File: config.mk
export PLATFORM = asap7
export DESIGN_NAME = asic_axi_feeder_master_flat
export DESIGN_NICKNAME = d
export VERILOG_FILES = /design/src/rtl/asic_axi_pkg.sv /design/src/rtl/asic_axi_feeder_master_if.sv /design/src/rtl/asic_axi_feeder_master.sv /design/src/flat_wrapper.sv
export SDC_FILE = /design/constraint.sdc
export NUM_CORES = 1
export LEC_CHECK = 0
export BUFFER_PORTS_ARGS = -buffer_cell BUFx2_ASAP7_75t_R
export CELL_PAD_IN_SITES_DETAIL_PLACEMENT = 0
export CELL_PAD_IN_SITES_GLOBAL_PLACEMENT = 1
export CORE_AREA = 1 1 15.3 15.5
export CORNER = BC
export DETAILED_ROUTE_END_ITERATION = 10
export DIE_AREA = 0 0 16.3 16.5
export PLACE_DENSITY_LB_ADDON = 0.1
export SYNTH_ARGS = -nofsm -noshare
export SYNTH_HDL_FRONTEND = slang
export SYNTH_SLANG_ARGS = --single-unit
File: constraint.sdc
# times in ps, capacitances in fF
create_clock -name ACLK -period 260 [get_ports ACLK]
set_input_delay 0 -clock ACLK [delete_from_list [all_inputs] [get_ports ACLK]]
set_output_delay 0 -clock ACLK [all_outputs]
set_load 1 [all_outputs]
File: src/rtl/asic_axi_pkg.sv
// Shared AXI constants, ASIC register map and feeder FSM state encoding.
package asic_axi_pkg;

  localparam int AXI_ADDR_W = 32;
  localparam int AXI_DATA_W = 32;
  localparam int AXI_ID_W   = 4;
  localparam int AXI_LEN_W  = 4;

  localparam logic [1:0] RESP_OKAY   = 2'b00;
  localparam logic [1:0] RESP_SLVERR = 2'b10;

  localparam logic [1:0] BURST_FIXED = 2'b00;
  localparam logic [1:0] BURST_INCR  = 2'b01;

  localparam logic [2:0] SIZE_4B = 3'b010;

  localparam logic [31:0] REG_ENABLE = 32'h0;
  localparam logic [31:0] REG_DATA   = 32'h4;
  localparam logic [31:0] REG_OFMAP  = 32'h8;

  typedef enum logic [2:0] {
    ST_IDLE,
    ST_AW,
    ST_W,
    ST_B,
    ST_AR,
    ST_R,
    ST_DONE
  } feeder_state_e;

endpackage

File: src/rtl/asic_axi_feeder_master_if.sv
// AXI4 master-side bundle between the feeder and the ASIC wrapper MMIO port.
interface asic_axi_feeder_master_if #(
  parameter int ADDR_W = 32,
  parameter int DATA_W = 32,
  parameter int ID_W   = 4,
  parameter int LEN_W  = 4
);
  logic [ID_W-1:0]     AWID_M;
  logic [ADDR_W-1:0]   AWADDR_M;
  logic [LEN_W-1:0]    AWLEN_M;
  logic [2:0]          AWSIZE_M;
  logic [1:0]          AWBURST_M;
  logic                AWVALID_M;
  logic                AWREADY_M;
  logic [DATA_W-1:0]   WDATA_M;
  logic [DATA_W/8-1:0] WSTRB_M;
  logic                WLAST_M;
  logic                WVALID_M;
  logic                WREADY_M;
  logic [ID_W-1:0]     BID_M;
  logic [1:0]          BRESP_M;
  logic                BVALID_M;
  logic                BREADY_M;
  logic [ID_W-1:0]     ARID_M;
  logic [ADDR_W-1:0]   ARADDR_M;
  logic [LEN_W-1:0]    ARLEN_M;
  logic [2:0]          ARSIZE_M;
  logic [1:0]          ARBURST_M;
  logic                ARVALID_M;
  logic                ARREADY_M;
  logic [ID_W-1:0]     RID_M;
  logic [DATA_W-1:0]   RDATA_M;
  logic [1:0]          RRESP_M;
  logic                RLAST_M;
  logic                RVALID_M;
  logic                RREADY_M;

  modport master (
    output AWID_M, AWADDR_M, AWLEN_M, AWSIZE_M, AWBURST_M, AWVALID_M,
    input  AWREADY_M,
    output WDATA_M, WSTRB_M, WLAST_M, WVALID_M,
    input  WREADY_M,
    input  BID_M, BRESP_M, BVALID_M,
    output BREADY_M,
    output ARID_M, ARADDR_M, ARLEN_M, ARSIZE_M, ARBURST_M, ARVALID_M,
    input  ARREADY_M,
    input  RID_M, RDATA_M, RRESP_M, RLAST_M, RVALID_M,
    output RREADY_M
  );

  modport slave (
    input  AWID_M, AWADDR_M, AWLEN_M, AWSIZE_M, AWBURST_M, AWVALID_M,
    output AWREADY_M,
    input  WDATA_M, WSTRB_M, WLAST_M, WVALID_M,
    output WREADY_M,
    output BID_M, BRESP_M, BVALID_M,
    input  BREADY_M,
    input  ARID_M, ARADDR_M, ARLEN_M, ARSIZE_M, ARBURST_M, ARVALID_M,
    output ARREADY_M,
    output RID_M, RDATA_M, RRESP_M, RLAST_M, RVALID_M,
    input  RREADY_M
  );
endinterface

File: src/rtl/asic_axi_feeder_master.sv
// AXI4 master feeding the ASIC MMIO port: FIXED-burst word streams into one
// register, or a single-word read returned to the requester.
module asic_axi_feeder_master
  import asic_axi_pkg::*;
#(
  parameter int ADDR_W    = 32,
  parameter int DATA_W    = 32,
  parameter int ID_W      = 4,
  parameter int LEN_W     = 4,
  parameter int MAX_BURST = 16,
  parameter int CNT_W     = 11,
  parameter int MASTER_ID = 0
) (
  input  logic              ACLK,
  input  logic              ARESETn,
  input  logic              cmd_valid,
  output logic              cmd_ready,
  input  logic              cmd_write,
  input  logic [ADDR_W-1:0] cmd_addr,
  input  logic [CNT_W-1:0]  cmd_words,
  input  logic [DATA_W-1:0] s_data,
  input  logic              s_valid,
  output logic              s_ready,
  output logic [DATA_W-1:0] rd_data,
  output logic              rd_valid,
  output logic              done,
  output logic              err,
  output logic              busy,
  asic_axi_feeder_master_if.master axi
);

  localparam logic [CNT_W-1:0] MAX_BURST_C = CNT_W'(MAX_BURST);

  feeder_state_e     state_q, state_d;
  logic [ADDR_W-1:0] addr_q;
  logic [CNT_W-1:0]  remaining_q;
  logic [LEN_W-1:0]  beat_q;
  logic              err_q;
  logic              rd_valid_q;
  logic [DATA_W-1:0] rd_data_q;
  logic [CNT_W-1:0]  burst_len;
  logic [LEN_W-1:0]  awlen;
  logic              wlast;
  logic              w_hs;
  logic              unused_ids;

  // remaining only changes on the B handshake, so the burst length derived
  // from it stays stable across AW, W and B of the same burst.
  assign burst_len = (remaining_q > MAX_BURST_C) ? MAX_BURST_C : remaining_q;
  assign awlen     = LEN_W'(burst_len - CNT_W'(1));
  assign wlast     = (beat_q == awlen);
  assign w_hs      = (state_q == ST_W) && s_valid && axi.WREADY_M;

  assign axi.AWID_M    = ID_W'(MASTER_ID);
  assign axi.AWADDR_M  = addr_q;
  assign axi.AWLEN_M   = awlen;
  assign axi.AWSIZE_M  = SIZE_4B;
  assign axi.AWBURST_M = BURST_FIXED;
  assign axi.WDATA_M   = s_data;
  assign axi.WSTRB_M   = '1;
  assign axi.WLAST_M   = (state_q == ST_W) && wlast;
  assign axi.ARID_M    = ID_W'(MASTER_ID);
  assign axi.ARADDR_M  = addr_q;
  assign axi.ARLEN_M   = '0;
  assign axi.ARSIZE_M  = SIZE_4B;
  assign axi.ARBURST_M = BURST_INCR;

  assign rd_data    = rd_data_q;
  assign rd_valid   = rd_valid_q;
  assign err        = err_q;
  assign done       = (state_q == ST_DONE);
  assign busy       = (state_q != ST_IDLE);
  assign unused_ids = ^{axi.BID_M, axi.RID_M, axi.RLAST_M};

  // State register; reset abandons any transaction in flight.
  always_ff @(posedge ACLK) begin
    if (!ARESETn) state_q <= ST_IDLE;
    else          state_q <= state_d;
  end

  // Next-state and channel handshake outputs.
  always_comb begin
    state_d        = state_q;
    cmd_ready      = 1'b0;
    s_ready        = 1'b0;
    axi.AWVALID_M  = 1'b0;
    axi.WVALID_M   = 1'b0;
    axi.BREADY_M   = 1'b0;
    axi.ARVALID_M  = 1'b0;
    axi.RREADY_M   = 1'b0;
    unique case (state_q)
      ST_IDLE: begin
        cmd_ready = 1'b1;
        if (cmd_valid) begin
          if (!cmd_write)            state_d = ST_AR;
          else if (cmd_words == '0)  state_d = ST_DONE;
          else                       state_d = ST_AW;
        end
      end
      ST_AW: begin
        axi.AWVALID_M = 1'b1;
        if (axi.AWREADY_M) state_d = ST_W;
      end
      ST_W: begin
        axi.WVALID_M = s_valid;
        s_ready      = axi.WREADY_M;
        if (w_hs && wlast) state_d = ST_B;
      end
      ST_B: begin
        axi.BREADY_M = 1'b1;
        if (axi.BVALID_M) begin
          if (axi.BRESP_M != RESP_OKAY)     state_d = ST_DONE;
          else if (remaining_q == burst_len) state_d = ST_DONE;
          else                               state_d = ST_AW;
        end
      end
      ST_AR: begin
        axi.ARVALID_M = 1'b1;
        if (axi.ARREADY_M) state_d = ST_R;
      end
      ST_R: begin
        axi.RREADY_M = 1'b1;
        if (axi.RVALID_M) state_d = ST_DONE;
      end
      ST_DONE: state_d = ST_IDLE;
      default: state_d = ST_IDLE;
    endcase
  end

  // Command latch and burst bookkeeping; meaningless outside a command.
  always_ff @(posedge ACLK) begin
    if (state_q == ST_IDLE && cmd_valid) begin
      addr_q      <= cmd_addr;
      remaining_q <= cmd_words;
    end else if (state_q == ST_B && axi.BVALID_M) begin
      remaining_q <= remaining_q - burst_len;
    end
  end

  // Beat counter, error flag and read-return registers.
  always_ff @(posedge ACLK) begin
    if (!ARESETn) begin
      beat_q     <= '0;
      err_q      <= 1'b0;
      rd_valid_q <= 1'b0;
      rd_data_q  <= '0;
    end else begin
      rd_valid_q <= 1'b0;
      if (state_q == ST_IDLE && cmd_valid) begin
        err_q  <= 1'b0;
        beat_q <= '0;
      end
      if (w_hs) beat_q <= wlast ? '0 : beat_q + LEN_W'(1);
      if (state_q == ST_B && axi.BVALID_M && axi.BRESP_M != RESP_OKAY) err_q <= 1'b1;
      if (state_q == ST_R && axi.RVALID_M) begin
        rd_data_q  <= axi.RDATA_M;
        rd_valid_q <= 1'b1;
        if (axi.RRESP_M != RESP_OKAY) err_q <= 1'b1;
      end
    end
  end

endmodule

File: src/flat_wrapper.sv
// flat-port wrapper written by rule: the top's interface ports become plain ports
module asic_axi_feeder_master_flat import asic_axi_pkg::*;
#(
  parameter int ADDR_W    = 32,
  parameter int DATA_W    = 32,
  parameter int ID_W      = 4,
  parameter int LEN_W     = 4,
  parameter int MAX_BURST = 16,
  parameter int CNT_W     = 11,
  parameter int MASTER_ID = 0
)
  (ACLK, ARESETn, cmd_valid, cmd_ready, cmd_write, cmd_addr, cmd_words, s_data, s_valid, s_ready, rd_data, rd_valid, done, err, busy, axi_AWID_M, axi_AWADDR_M, axi_AWLEN_M, axi_AWSIZE_M, axi_AWBURST_M, axi_AWVALID_M, axi_AWREADY_M, axi_WDATA_M, axi_WSTRB_M, axi_WLAST_M, axi_WVALID_M, axi_WREADY_M, axi_BID_M, axi_BRESP_M, axi_BVALID_M, axi_BREADY_M, axi_ARID_M, axi_ARADDR_M, axi_ARLEN_M, axi_ARSIZE_M, axi_ARBURST_M, axi_ARVALID_M, axi_ARREADY_M, axi_RID_M, axi_RDATA_M, axi_RRESP_M, axi_RLAST_M, axi_RVALID_M, axi_RREADY_M);
  asic_axi_feeder_master_if #(.ADDR_W(ADDR_W), .DATA_W(DATA_W), .ID_W(ID_W), .LEN_W(LEN_W)) axi_i ();
  input  logic ACLK;
  input  logic ARESETn;
  input  logic cmd_valid;
  output logic cmd_ready;
  input  logic cmd_write;
  input  logic [ADDR_W-1:0] cmd_addr;
  input  logic [CNT_W-1:0] cmd_words;
  input  logic [DATA_W-1:0] s_data;
  input  logic s_valid;
  output logic s_ready;
  output logic [DATA_W-1:0] rd_data;
  output logic rd_valid;
  output logic done;
  output logic err;
  output logic busy;
  output wire logic [$bits(axi_i.AWID_M)-1:0] axi_AWID_M;
  output wire logic [$bits(axi_i.AWADDR_M)-1:0] axi_AWADDR_M;
  output wire logic [$bits(axi_i.AWLEN_M)-1:0] axi_AWLEN_M;
  output wire logic [$bits(axi_i.AWSIZE_M)-1:0] axi_AWSIZE_M;
  output wire logic [$bits(axi_i.AWBURST_M)-1:0] axi_AWBURST_M;
  output wire logic [$bits(axi_i.AWVALID_M)-1:0] axi_AWVALID_M;
  input wire logic [$bits(axi_i.AWREADY_M)-1:0] axi_AWREADY_M;
  output wire logic [$bits(axi_i.WDATA_M)-1:0] axi_WDATA_M;
  output wire logic [$bits(axi_i.WSTRB_M)-1:0] axi_WSTRB_M;
  output wire logic [$bits(axi_i.WLAST_M)-1:0] axi_WLAST_M;
  output wire logic [$bits(axi_i.WVALID_M)-1:0] axi_WVALID_M;
  input wire logic [$bits(axi_i.WREADY_M)-1:0] axi_WREADY_M;
  input wire logic [$bits(axi_i.BID_M)-1:0] axi_BID_M;
  input wire logic [$bits(axi_i.BRESP_M)-1:0] axi_BRESP_M;
  input wire logic [$bits(axi_i.BVALID_M)-1:0] axi_BVALID_M;
  output wire logic [$bits(axi_i.BREADY_M)-1:0] axi_BREADY_M;
  output wire logic [$bits(axi_i.ARID_M)-1:0] axi_ARID_M;
  output wire logic [$bits(axi_i.ARADDR_M)-1:0] axi_ARADDR_M;
  output wire logic [$bits(axi_i.ARLEN_M)-1:0] axi_ARLEN_M;
  output wire logic [$bits(axi_i.ARSIZE_M)-1:0] axi_ARSIZE_M;
  output wire logic [$bits(axi_i.ARBURST_M)-1:0] axi_ARBURST_M;
  output wire logic [$bits(axi_i.ARVALID_M)-1:0] axi_ARVALID_M;
  input wire logic [$bits(axi_i.ARREADY_M)-1:0] axi_ARREADY_M;
  input wire logic [$bits(axi_i.RID_M)-1:0] axi_RID_M;
  input wire logic [$bits(axi_i.RDATA_M)-1:0] axi_RDATA_M;
  input wire logic [$bits(axi_i.RRESP_M)-1:0] axi_RRESP_M;
  input wire logic [$bits(axi_i.RLAST_M)-1:0] axi_RLAST_M;
  input wire logic [$bits(axi_i.RVALID_M)-1:0] axi_RVALID_M;
  output wire logic [$bits(axi_i.RREADY_M)-1:0] axi_RREADY_M;
  assign axi_AWID_M = axi_i.AWID_M;
  assign axi_AWADDR_M = axi_i.AWADDR_M;
  assign axi_AWLEN_M = axi_i.AWLEN_M;
  assign axi_AWSIZE_M = axi_i.AWSIZE_M;
  assign axi_AWBURST_M = axi_i.AWBURST_M;
  assign axi_AWVALID_M = axi_i.AWVALID_M;
  assign axi_i.AWREADY_M = axi_AWREADY_M;
  assign axi_WDATA_M = axi_i.WDATA_M;
  assign axi_WSTRB_M = axi_i.WSTRB_M;
  assign axi_WLAST_M = axi_i.WLAST_M;
  assign axi_WVALID_M = axi_i.WVALID_M;
  assign axi_i.WREADY_M = axi_WREADY_M;
  assign axi_i.BID_M = axi_BID_M;
  assign axi_i.BRESP_M = axi_BRESP_M;
  assign axi_i.BVALID_M = axi_BVALID_M;
  assign axi_BREADY_M = axi_i.BREADY_M;
  assign axi_ARID_M = axi_i.ARID_M;
  assign axi_ARADDR_M = axi_i.ARADDR_M;
  assign axi_ARLEN_M = axi_i.ARLEN_M;
  assign axi_ARSIZE_M = axi_i.ARSIZE_M;
  assign axi_ARBURST_M = axi_i.ARBURST_M;
  assign axi_ARVALID_M = axi_i.ARVALID_M;
  assign axi_i.ARREADY_M = axi_ARREADY_M;
  assign axi_i.RID_M = axi_RID_M;
  assign axi_i.RDATA_M = axi_RDATA_M;
  assign axi_i.RRESP_M = axi_RRESP_M;
  assign axi_i.RLAST_M = axi_RLAST_M;
  assign axi_i.RVALID_M = axi_RVALID_M;
  assign axi_RREADY_M = axi_i.RREADY_M;
  asic_axi_feeder_master #(.ADDR_W(ADDR_W), .DATA_W(DATA_W), .ID_W(ID_W), .LEN_W(LEN_W), .MAX_BURST(MAX_BURST), .CNT_W(CNT_W), .MASTER_ID(MASTER_ID)) u_core (.ACLK(ACLK), .ARESETn(ARESETn), .cmd_valid(cmd_valid), .cmd_ready(cmd_ready), .cmd_write(cmd_write), .cmd_addr(cmd_addr), .cmd_words(cmd_words), .s_data(s_data), .s_valid(s_valid), .s_ready(s_ready), .rd_data(rd_data), .rd_valid(rd_valid), .done(done), .err(err), .busy(busy), .axi(axi_i));
endmodule
==> results of run 1 <==
## layout make-up
| class | instances | area [µm²] |
|---|---|---|
| Fill cell | 1115 | 111 |
| Timing Repair Buffer | 451 | 33.1 |
| Multi-Input combinational cell | 255 | 25.9 |
| Sequential cell | 84 | 24.5 |
| Inverter | 84 | 3.67 |
| Tap cell | 106 | 3.09 |
| Clock buffer | 13 | 1.78 |
| Tie cell | 26 | 1.14 |
| Clock inverter | 3 | 0.292 |
## critical path, cell delays in order, from the launching register on
cell and delay (ps):
DFFHQNx1 48, AND4x2 30, OA211x2 36, AOI211x1 20
OA22x2 28, AND2x2 16, BUFx2 13
## power by group
part	internal, µW	switching (µW)	leakage (µW)
combinational	634	529	0.0437
sequential	753	76.7	0.0134
clock	183	186	0.00173
total	1570	791	0.0589
## through the flow
stage	area [µm²]	hold slack, ps
finish	93.4	0.0203
global route	93.4	-0.202
global placement	73.9	0.0207
floorplan	64.7	0.790
detailed placement	73.9	0.0207
CTS	87.4	-30.6
## layer usage
layer  wire, µm  track usage, %  vias up
M7            0               0        -
M5          124            3.51       12
M3          747            13.8      391
M4          237            4.06      160
M6            1          0.0942        0
M1            -               -     2428
M2          658            16.3     2973
## kinds of logic (layout without fill, tap and decap cells)
logic type,count (synthesis),count (layout),synth area share [%]
buffers and inverters,209,551,20.7
AO/OA/AOI/OAI,146,146,23.8
AND/OR/NAND/NOR,101,101,14.8
flip-flops,84,84,38.5
XOR/XNOR,8,8,2.02
other,2,26,0.137
## worst paths after layout
path / startpoint / slack [ps] / to
max: u_core.remaining_q[3] / 16 / axi_WLAST_M
min: s_data[30] / 0.02 / axi_WDATA_M[30]
max reg2reg: u_core.remaining_q[3] / 32 / u_core.state_q[2]
min reg2reg: u_core.axi.ARADDR_M[3] / 47 / u_core.axi.ARADDR_M[3]
## sequential cells by signal, indices dropped and copies added (netlist names)
name / flops
u_core.remaining_q: 11
u_core.err: 1
u_core.state_q: 3
u_core.axi.ARADDR_M: 32
u_core.beat_q: 4
u_core.rd_valid: 1
u_core.rd_data: 32
## cells in the mapped netlist
cell type / count / area (µm²)
AND4x1: 4 / 0.408
BUFx6f: 5 / 0.729
NAND2x1: 17 / 1.49
OR5x1: 1 / 0.117
INVx1: 84 / 3.67
OAI22x1: 1 / 0.146
OA211x2: 35 / 4.08
AOI21x1: 4 / 0.467
NAND3x1: 1 / 0.160
NOR2x1: 4 / 0.350
AOI221x1: 1 / 0.204
AND5x2: 1 / 0.292
OAI21x1: 6 / 0.700
AND4x2: 5 / 0.583
BUFx2: 119 / 8.68
TIELOx1: 1 / 0.0437
XOR2x2: 3 / 0.481
OR2x2: 3 / 0.262
AND3x2: 1 / 0.102
AO21x1: 75 / 6.56
OA31x2: 1 / 0.219
OR4x1: 2 / 0.204
XNOR2x2: 5 / 0.802
AND5x1: 1 / 0.117
TIEHIx1: 1 / 0.0437
AOI211x1: 2 / 0.350
AND2x2: 8 / 0.700
OR3x1: 3 / 0.262
AND3x1: 49 / 4.29
AO33x2: 1 / 0.146
OR2x4: 1 / 0.117
DFFHQNx1: 84 / 24.5
BUFx3: 1 / 0.0875
OA222x2: 1 / 0.175
OA21x2: 12 / 1.22
OA22x2: 2 / 0.292
AO32x1: 5 / 0.583
## repair_timing
item | CTS | global route
hold buffers | 157 | 82
gates resized for setup | 0 | 0
endpoints found under the hold margin | 84 | 32
setup buffers | 0 | 0
==> flow_summary.json, run 1 <==
{
  "grt_usage_pct": 7.63,
  "status": "complete, no violations",
  "syn_to_final_growth_pct": 46.8,
  "fin_ws_ps": 16.4,
  "cts_sinks": 84,
  "slew_viol_final": 0,
  "wire_per_inst_um": 1.73,
  "cts_buffers": 9,
  "grt_pass1_vias": 5606,
  "drv_cap": 0,
  "synth_cells": 550,
  "power.density_mw_per_mm2": 25300,
  "synth_seq_area_share_pct": 38.5,
  "arrival_ps": 244,
  "setup-tns-final_ps": 0,
  "grt_max_degree": 43,
  "p_leak_uw": 0.0589,
  "fp.coreArea_um2": 204,
  "cp_max_fo": 10,
  "grt_pass1_wl_mm": 2.63,
  "drc": 0,
  "synth.distinct_cells": 37,
  "r2r_cells": 7,
  "total_power_uw": 2360,
  "period_share_pct": 93.7,
  "cts_tree": "done",
  "holdPathStages": 0,
  "cts-htree-levels": 3,
  "nets": 1041,
  "slew-limit-headroom_pct": 69.6,
  "io_pins": 300,
  "antenna_cells": 0,
  "cp_data_required_time_ps": 260,
  "cts_root_buf": "BUFx4",
  "hold_path.class": "in2out",
  "vias_per_cell": 5.84,
  "ys_ff_latch": 84,
  "fin_util_pct": 45.8,
  "first_pass_iters": 4,
  "grt_overflow_total": 0,
  "routed_wl_mm": 1.77,
  "worstSetupStartpointType": "flop",
  "drtIter0Drc": 103,
  "ir_worst_vdd_v": 0.00606,
  "critical_path_class": "reg2out",
  "drive_above_1_share_pct": 59.6,
  "clk_path_buf_depth": 2,
  "tightest_slew_ps": 97.4,
  "ys_warn_count": 1,
  "rsz0062_at_grt": "no",
  "cts.clk_slew.worst_paths_ps": 19,
  "finalHoldViolCount": 0,
  "syn_area_um2": 63.6,
  "clock-skew-final_ps": 3.07,
  "hpwl_mm": 1.20,
  "setup_viol": 0,
  "die_w_um": 16.3,
  "port_buffers": 200,
  "pre_cts_ws_ps": 37.6,
  "routabilityCongestion": 0.536,
  "period_minus_slack_ps": 244,
  "post_synth.cell_area_avg_um2": 0.116,
  "rows": 53,
  "timing.fmax_mhz": 4110,
  "place_inst": 767,
  "clk_latency_ps": 48,
  "detail-route-antenna-nets": 0,
  "instances_no_fill": 1022,
  "dieArea_um2": 269,
  "endpoint_kind": "output pin",
  "vias": 5964,
  "final_cell_mix": "BUFx2 (440), INVx1 (84), DFFHQNx1 (84)",
  "dieHeight_um": 16.5,
  "start_util_pct": 31.2,
  "mostFrequentLayoutCell": "BUFx2"
}
Note: power is estimated with default switching activity, not from simulation.
==> run 2, diff against run 1 <==
--- a/config.mk
+++ b/config.mk
@@ -5,7 +5,7 @@
 export SDC_FILE = /design/constraint.sdc
 export NUM_CORES = 1
 export LEC_CHECK = 0
-export BUFFER_PORTS_ARGS = -buffer_cell BUFx2_ASAP7_75t_R
+export BUFFER_PORTS_ARGS = -buffer_cell BUFx3_ASAP7_75t_R
 export CELL_PAD_IN_SITES_DETAIL_PLACEMENT = 0
 export CELL_PAD_IN_SITES_GLOBAL_PLACEMENT = 1
 export CORE_AREA = 1 1 15.3 15.5
==> flow_summary.json, run 2 (synthesis gave the netlist of run 1 again) <==
{
  "status": "complete, no violations",
  "holdPathStages": 0,
  "nets": 1047,
  "cts-htree-levels": 3,
  "period_share_pct": 94.1,
  "dieArea_um2": 269,
  "drc": 0,
  "grt_overflow_total": 0,
  "wire_per_inst_um": 1.74,
  "antenna_cells": 0,
  "path_cells": "AND4x2 -> OA211x2 -> AOI211x1 -> OA22x2 -> AND2x2 -> BUFx3",
  "drtIter0Drc": 111,
  "hpwl_mm": 1.22,
  "setup-tns-final_ps": 0,
  "routed_wl_mm": 1.79,
  "drive_above_1_share_pct": 59.8,
  "rsz0062_at_grt": "no",
  "final_cell_mix": "BUFx2 (248), BUFx3 (209), INVx1 (84), DFFHQNx1 (84), AO21x1 (75)",
  "clock-skew-final_ps": 2.99,
  "cts_tree": "done",
  "cts_resized": 0,
  "cp_data_required_time_ps": 260,
  "clk_path_buf_depth": 2,
  "drv_cap": 0,
  "fp.coreArea_um2": 204,
  "vias_per_cell": 5.93,
  "critical_path_class": "reg2out",
  "whs_ps": 0.0203,
  "endpoint_kind": "output pin",
  "cts_sinks": 84,
  "worstSetupStartpointType": "flop",
  "power.density_mw_per_mm2": 24900,
  "postCtsSetupRepairBufs": 0,
  "startpoint": "u_core.remaining_q[3]",
  "pre_cts_ws_ps": 37.4,
  "period_minus_slack_ps": 245,
  "max_stage_delay_ps": 48,
  "die_w_um": 16.3,
  "slew_viol_final": 0,
  "crit_path_end": "axi_WLAST_M",
  "r2r_cells": 8,
  "r2r-end": "u_core.state_q[2]",
  "timing.fmax_mhz": 4090,
  "slew-limit-headroom_pct": 65.5,
  "cp_max_fo": 10,
  "ir_worst_vdd_v": 0.00529,
  "cts.clk_slew.worst_paths_ps": 20,
  "cts_root_buf": "BUFx4",
  "dieHeight_um": 16.5,
  "routabilityCongestion": 0.535,
  "grt_usage_pct": 7.70,
  "hold_path.class": "in2out",
  "fin_ws_ps": 15.4,
  "grt_max_degree": 43,
  "r2r_slack_ps": 27,
  "setup_viol": 0,
  "mostFrequentLayoutCell": "BUFx2",
  "syn_to_final_growth_pct": 51.4,
  "grt_pass1_vias": 5578,
  "tightest_slew_ps": 110,
  "cts_buffers": 9,
  "placed_cell_area_um2": 76.7,
  "arrival_ps": 245,
  "detail-route-antenna-nets": 0,
  "grt_pass1_wl_mm": 2.66,
  "reg2reg_from": "u_core.state_q[1]",
  "clk_latency_ps": 48,
  "start_util_pct": 31.2,
  "port_buffers": 200,
  "p_leak_uw": 0.0637,
  "io_pins": 300,
  "rows": 53,
  "cts_hold_buf": 157,
  "first_pass_iters": 3,
  "vias": 6095,
  "total_power_uw": 2400,
  "finalHoldViolCount": 0,
  "cpMaxStageDelayCell": "DFFHQNx1",
  "finalInstanceArea_um2": 96.3
}
-- run 2: report_power, final --
group / total (µW) / leakage [µW] / switching (µW) / internal [µW]
Clock: 307 / 0.00122 / 177 / 130
Combinational: 1260 / 0.0490 / 539 / 722
Sequential: 830 / 0.0134 / 76.5 / 754
-- run 2: per-layer routing --
layer | wire (µm) | GRT usage, %
M2 | 671 | 16.7
M3 | 756 | 13.6
M4 | 231 | 4.18
M5 | 127 | 3.55
M6 | 1 | 0.0942
M7 | 0 | 0
-- run 2: worst min path at each step --
stage | slack (ps) | endpoint | startpoint
after detailed placement | 0.02 | axi_WDATA_M[10] | s_data[10]
after global routing | 0.003 | u_core.remaining_q[2] | cmd_words[2]
final | 0.02 | axi_WDATA_M[30] | s_data[30]
after CTS | -31 | u_core.axi.ARADDR_M[23] | cmd_addr[23]
after global placement | 0.02 | axi_WDATA_M[10] | s_data[10]
after floorplan | 0.8 | u_core.remaining_q[10] | cmd_words[10]
-- run 2: per-stage QoR --
step | utilization [%] | std cells
2_1_floorplan | - | 574
3_3_place_gp | 37.6 | 765
3_5_place_dp | 37.6 | 765
4_1_cts | 44.0 | 937
5_1_grt | 47.2 | 1027
6_report | 47.2 | 1027
-- run 2: critical path, delay by kind of cell, from the launching register on --
family	cells	cell delay, ps
buf+inv	1	12
flops	1	48
simple gates	2	47
compound gates	3	85
-- run 2: layout make-up --
cell class / count / area [µm²]
fillers: 1121 / 108
repair buffers: 457 / 36.4
multi-input cells: 255 / 25.9
flip-flops and latches: 84 / 24.5
inverters: 84 / 3.67
well taps: 106 / 3.09
clock buffers: 12 / 1.34
tie cells: 26 / 1.14
clock inverters: 3 / 0.248
